[config.mk]
export PLATFORM = asap7
export DESIGN_NAME = axil_cmd_master
export DESIGN_NICKNAME = d
export VERILOG_FILES = /design/src/rtl/axil_mst_pkg.sv /design/src/rtl/axil_cmd_master.sv
export SDC_FILE = /design/constraint.sdc
export NUM_CORES = 1
export LEC_CHECK = 0
export BUFFER_PORTS_ARGS = -buffer_cell BUFx2_ASAP7_75t_R
export CAP_MARGIN = 25
export CORE_MARGIN = 1
export CORE_UTILIZATION = 35
export CORNER = TC
export CTS_CLUSTER_SIZE = 14
export DETAILED_ROUTE_END_ITERATION = 8
export GPL_ROUTABILITY_DRIVEN = 0
export MAX_ROUTING_LAYER = M5
export PLACE_DENSITY_LB_ADDON = 0.1
export SYNTH_ARGS = -nofsm -noshare
export SYNTH_HDL_FRONTEND = slang
export SYNTH_SLANG_ARGS = --single-unit
[constraint.sdc]
# times in ps, capacitances in fF
create_clock -name user_clk -period 225 [get_ports user_clk]
set_input_delay 22.5 -clock user_clk [delete_from_list [all_inputs] [get_ports user_clk]]
set_output_delay 22.5 -clock user_clk [all_outputs]
set_load 10 [all_outputs]
[src/rtl/axil_mst_pkg.sv]
// Shared types and constants for the AXI4-Lite command master.
package axil_mst_pkg;

  localparam int AXIL_DATA_WIDTH = 32;
  localparam int STRB_WIDTH      = AXIL_DATA_WIDTH / 8;

  localparam logic [1:0] RESP_OKAY   = 2'b00;
  localparam logic [1:0] RESP_SLVERR = 2'b10;
  localparam logic [1:0] RESP_DECERR = 2'b11;

  typedef enum logic [2:0] {
    IDLE = 3'd0,
    WR   = 3'd1,
    WB   = 3'd2,
    RA   = 3'd3,
    RD   = 3'd4,
    RSP  = 3'd5
  } state_t;

  function automatic logic resp_is_err(input logic [1:0] resp);
    return resp != RESP_OKAY;
  endfunction

endpackage

[src/rtl/axil_cmd_master.sv]
// AXI4-Lite initiator: each valid/ready register command becomes one AXI-Lite write or read.
// Latency: rsp_valid 3 cycles after the cmd handshake against a 0-wait slave; one transaction in flight.
// Backpressure: cmd_ready low outside IDLE; response held until rsp_ready. AXIL_MST_STATS_EN adds counters.
module axil_cmd_master
  import axil_mst_pkg::*;
#(
  parameter int ADDR_WIDTH = 32,
  parameter int DATA_WIDTH = 32
`ifdef AXIL_MST_STATS_EN
  ,
  parameter int STAT_WIDTH = 32
`endif
) (
  input  logic                  user_clk,
  input  logic                  user_reset,

  input  logic                  cmd_valid,
  output logic                  cmd_ready,
  input  logic                  cmd_we,
  input  logic [ADDR_WIDTH-1:0] cmd_addr,
  input  logic [DATA_WIDTH-1:0] cmd_wdata,
  input  logic [STRB_WIDTH-1:0] cmd_wstrb,

  output logic                  rsp_valid,
  input  logic                  rsp_ready,
  output logic                  rsp_we,
  output logic [DATA_WIDTH-1:0] rsp_rdata,
  output logic [1:0]            rsp_resp,

  output logic [ADDR_WIDTH-1:0] m_axil_awaddr,
  output logic                  m_axil_awvalid,
  input  logic                  m_axil_awready,
  output logic [DATA_WIDTH-1:0] m_axil_wdata,
  output logic [STRB_WIDTH-1:0] m_axil_wstrb,
  output logic                  m_axil_wvalid,
  input  logic                  m_axil_wready,
  input  logic [1:0]            m_axil_bresp,
  input  logic                  m_axil_bvalid,
  output logic                  m_axil_bready,
  output logic [ADDR_WIDTH-1:0] m_axil_araddr,
  output logic                  m_axil_arvalid,
  input  logic                  m_axil_arready,
  input  logic [DATA_WIDTH-1:0] m_axil_rdata,
  input  logic [1:0]            m_axil_rresp,
  input  logic                  m_axil_rvalid,
  output logic                  m_axil_rready
`ifdef AXIL_MST_STATS_EN
  ,
  output logic [STAT_WIDTH-1:0] stat_wr_cnt,
  output logic [STAT_WIDTH-1:0] stat_rd_cnt,
  output logic [STAT_WIDTH-1:0] stat_err_cnt
`endif
);

  state_t state, state_nxt;

  logic [ADDR_WIDTH-1:0] addr_q;
  logic [DATA_WIDTH-1:0] wdata_q;
  logic [STRB_WIDTH-1:0] wstrb_q;
  logic                  we_q;
  logic                  aw_done, w_done;
  logic [DATA_WIDTH-1:0] rdata_q;
  logic [1:0]            resp_q;

  logic cmd_hs, aw_hs, w_hs, b_hs, ar_hs, r_hs;
  logic aw_all, w_all;

  assign cmd_hs = cmd_valid & cmd_ready;
  assign aw_hs  = m_axil_awvalid & m_axil_awready;
  assign w_hs   = m_axil_wvalid & m_axil_wready;
  assign b_hs   = m_axil_bready & m_axil_bvalid;
  assign ar_hs  = m_axil_arvalid & m_axil_arready;
  assign r_hs   = m_axil_rready & m_axil_rvalid;
  assign aw_all = aw_done | aw_hs;
  assign w_all  = w_done | w_hs;

  always_ff @(posedge user_clk) begin
    if (user_reset) state <= IDLE;
    else            state <= state_nxt;
  end

  always_comb begin
    state_nxt = state;
    unique case (state)
      IDLE:    if (cmd_hs) state_nxt = cmd_we ? WR : RA;
      WR:      if (aw_all && w_all) state_nxt = WB;
      WB:      if (b_hs) state_nxt = RSP;
      RA:      if (ar_hs) state_nxt = RD;
      RD:      if (r_hs) state_nxt = RSP;
      RSP:     if (rsp_ready) state_nxt = IDLE;
      default: state_nxt = IDLE;
    endcase
  end

  // cmd_ready is masked while reset is held so nothing is accepted during reset.
  always_comb begin
    cmd_ready      = (state == IDLE) && !user_reset;
    m_axil_awvalid = (state == WR) && !aw_done;
    m_axil_wvalid  = (state == WR) && !w_done;
    m_axil_bready  = (state == WB);
    m_axil_arvalid = (state == RA);
    m_axil_rready  = (state == RD);
    rsp_valid      = (state == RSP);
  end

  always_ff @(posedge user_clk) begin
    if (user_reset) begin
      addr_q  <= '0;
      wdata_q <= '0;
      wstrb_q <= '0;
      we_q    <= 1'b0;
      aw_done <= 1'b0;
      w_done  <= 1'b0;
      rdata_q <= '0;
      resp_q  <= RESP_OKAY;
    end else begin
      if (cmd_hs) begin
        addr_q  <= cmd_addr;
        wdata_q <= cmd_wdata;
        wstrb_q <= cmd_wstrb;
        we_q    <= cmd_we;
        aw_done <= 1'b0;
        w_done  <= 1'b0;
      end else begin
        if (aw_hs) aw_done <= 1'b1;
        if (w_hs)  w_done  <= 1'b1;
      end
      if (b_hs) begin
        rdata_q <= '0;
        resp_q  <= m_axil_bresp;
      end else if (r_hs) begin
        rdata_q <= m_axil_rdata;
        resp_q  <= m_axil_rresp;
      end
    end
  end

  assign m_axil_awaddr = addr_q;
  assign m_axil_araddr = addr_q;
  assign m_axil_wdata  = wdata_q;
  assign m_axil_wstrb  = wstrb_q;
  assign rsp_we        = we_q;
  assign rsp_rdata     = rdata_q;
  assign rsp_resp      = resp_q;

`ifdef AXIL_MST_STATS_EN
  logic err_evt;
  assign err_evt = (b_hs && resp_is_err(m_axil_bresp)) || (r_hs && resp_is_err(m_axil_rresp));

  // Counters saturate rather than wrap so long soak runs never read back as small values.
  always_ff @(posedge user_clk) begin
    if (user_reset) begin
      stat_wr_cnt  <= '0;
      stat_rd_cnt  <= '0;
      stat_err_cnt <= '0;
    end else begin
      if (b_hs && stat_wr_cnt != '1)     stat_wr_cnt  <= stat_wr_cnt + 1'b1;
      if (r_hs && stat_rd_cnt != '1)     stat_rd_cnt  <= stat_rd_cnt + 1'b1;
      if (err_evt && stat_err_cnt != '1) stat_err_cnt <= stat_err_cnt + 1'b1;
    end
  end
`endif

endmodule

==> metrics.csv <==
stage,metric,value,unit
layout,fill count,1025,
power_and_ir_drop,Power per Cell Area,34720,nW/um^2
synthesis,largest cells by area after synthesis,"DFFHQNx1, OAI21x1, OA21x2",
outcome,violated checks,setup timing,
critical_path,Worst Setup Start Kind,flop,
grt,GRT Total Usage,10.84,%
synthesis,top_reg_cell synth,DFFHQNx1,
critical_path,Crit Path Category,flop to output pin,
clocking,clock-pin slew on the worst setup and hold paths,34,ps
timing,Layout Skew,4.566,ps
floorplan,die area,255.9,um^2
synthesis,Synthesized Nets,647,
power_and_ir_drop,power consumption,3.770,mW
timing,slew margin rel.,42.79,%
critical_path,"Data required, critical path",203,ps
grt,vias in the first global route,6155,
critical_path,"delay-heaviest family, CP",flip-flops,
floorplan,Die H,16.00,um
critical_path,WP buf/inv,3,
route,Vias,6092,
power_and_ir_drop,Peak VDD IR,0.007194,V
synthesis,Synth top area share,45.93,%
layout,n_diodes,0,
power_and_ir_drop,P_leak,115.2,nW
route,drt wl/cell,1.694,um
grt,largest net degree at the start of global routing,49,
flow_run,max cap viols,0,
floorplan,die width,16.00,um
timing,Final setup viols,115,
route,Residual DRC,0,
critical_path,CP max stage delay,70,ps
floorplan,I/O pin cnt,256,
timing,Final Hold Slack,4.879,ps
synthesis,Seq cells post-synth,108,
clocking,CTS Buf Count,9,
grt,total congestion overflow,0,
layout,layout cell share with drive strength beyond 1,67.40,%
hold_path,Hold Path Class,primary input to flop,
route,Final ANT Viol Nets,0,
clocking,Clock Latency Late Sink,67,ps
route,Vias/cell,5.785,
route,M4 WL,127,um
synthesis,cells after synthesis,533,
placement,number of port buffers,255,
timing,unrepaired setup endpoints after global routing,yes,
timing,Slew @ Worst Pin,183.1,ps
synthesis,Synth top cells by count,"INVx1, DFFHQNx1, OA21x2, OAI21x1, BUFx2",
synthesis,Post-synth ARST share,0,%
synthesis,largest area contributor in the netlist,DFFHQNx1,
route,sum of routed wire segments on M2,721,um
synthesis,sequential fraction of the synthesis area,45.93,%
synthesis,Synth warnings,1,
critical_path,crit-path cells,"BUFx6f, BUFx6f, AND3x4, AND2x4, BUFx12f",
route,drt total wl,1784,um
critical_path,critical path's most frequent cell,BUFx6f,
critical_path,CP Capture Type,output pin,
route,initial DRC count,67,
timing,Tmin final,270.6,ps
layout,nets,1060,
timing,worst setup slack after layout,-45.62,ps
clocking,Root Driver,BUFx4,
grt,first-pass GRT wire length,2832,um
floorplan,core region area,191.8,um^2
floorplan,Starting Density,35.74,%
critical_path,CP Data Arrival Time,248,ps
layout,P&R area growth vs syn,58.34,%
route,DR pass1 iterations,5,
synthesis,most common cell in the netlist,INVx1,
clocking,CTS sink count,108,
floorplan,row count,51,
clocking,Max clock buf depth,2,
synthesis,Avg Inst Size Synth,0.1286,um^2
synthesis,Post-Syn Area,68.57,um^2
outcome,status,finished with violations,
placement,DP HPWL,1273,um
timing,Fmax,3695,MHz
timing,Final Max Tran Viols,0,
synthesis,Unique masters post-synth,25,
clocking,CTS tree,built,
clocking,CTS H-tree lvls,3,
critical_path,CP max stage cell,DFFHQNx2,
route,Routed M3 length,801,um
critical_path,critical path peak fanout,6,
timing,"Hold Vio Cnt, Final",0,
timing,crit share post-route,120.3,%
-- cell usage in the layout, fill, tap and decap left out, drive strengths merged, types with 5 or more instances in the layout --
cell type	count
AND2	5
AND3	6
BUF	483
DFFHQN	108
INV	115
OA21	71
OA211	36
OAI21	71
OR2	32
-- final timing paths --
kind / start / end / slack [ps] / cells past startpoint
worst min register to register: m_axil_araddr[16] / m_axil_araddr[16] / 65 / 2
worst max register to register: state[2] / m_axil_wdata[23] / -39 / 8
worst max-delay path: state[2] / m_axil_awvalid / -46 / 5
worst min-delay path: m_axil_rdata[28] / rsp_rdata[28] / 5 / 3
-- tightest hold or removal path: stages --
cell     delay, ps
BUFx2           15
OR2x2           21
OA211x2         33
-- metal layers --
metal,part of all wire (%),vias to the layer above,global-route usage (%)
M7,0,-,-
M6,0,0,-
M5,7.5,0,4.552
M4,7.1,144,2.540
M3,45,341,15.76
M2,40,3111,18.16
M1,-,2496,-
-- repair_timing --
| action | CTS | global route |
|---|---|---|
| setup buffers | 11 | 10 |
| pin swaps | 12 | 12 |
| endpoints found under the hold margin | 74 | 0 |
| gates resized for setup | 64 | 29 |
| hold buffers | 149 | 0 |
| endpoints found under the setup margin | 112 | 115 |
| cloned | 12 | 3 |
-- cell families after synthesis --
kind of cell           Yosys count  share of synthesized area (%)
DFF                            108                          45.93
buffers and inverters          181                          16.03
and+or+nand+nor                 57                          7.655
AOI/OAI and AO/OA              187                          30.38
-- power by group --
part	total (mW)	switching (mW)	internal, mW	leakage [nW]
logic	2.37	1.50	0.872	88.3
registers	1.06	0.133	0.924	24.4
clock network	0.343	0.197	0.146	2.52
total	3.77	1.83	1.94	115
-- flip-flops by register name, summed over array words and instances, names as in the netlist --
name	count
state	3
rsp_resp	2
m_axil_araddr	32
w_done	1
rsp_rdata	32
aw_done	1
m_axil_wdata	32
m_axil_wstrb	4
rsp_we	1
-- final cells by class --
type | instances | area (um^2) | area share, %
flip-flops and latches | 108 | 31.51 | 29.02
multi-input cells | 245 | 26.83 | 24.71
inverters | 112 | 5.001 | 4.606
repair buffers | 470 | 40.30 | 37.12
clock buffers | 13 | 1.662 | 1.531
well taps | 102 | 2.974 | 2.739
clock inverters | 3 | 0.3062 | 0.2820
-- per-stage QoR --
stage	setup WS, ps	std cells	TNS, ps	area [um^2]	utilization (%)
global route	-53.64	1053	-4105	108.6	56.60
finish	-45.62	1053	-3360	108.6	56.60
floorplan	-15.47	533	-1049	69.36	-
detailed placement	-24.10	854	-2100	88.14	45.94
global placement	-21.74	854	-1802	88.14	45.94
CTS	-43.27	1042	-4186	105.8	55.14
Note: power is estimated with default switching activity, not from simulation.
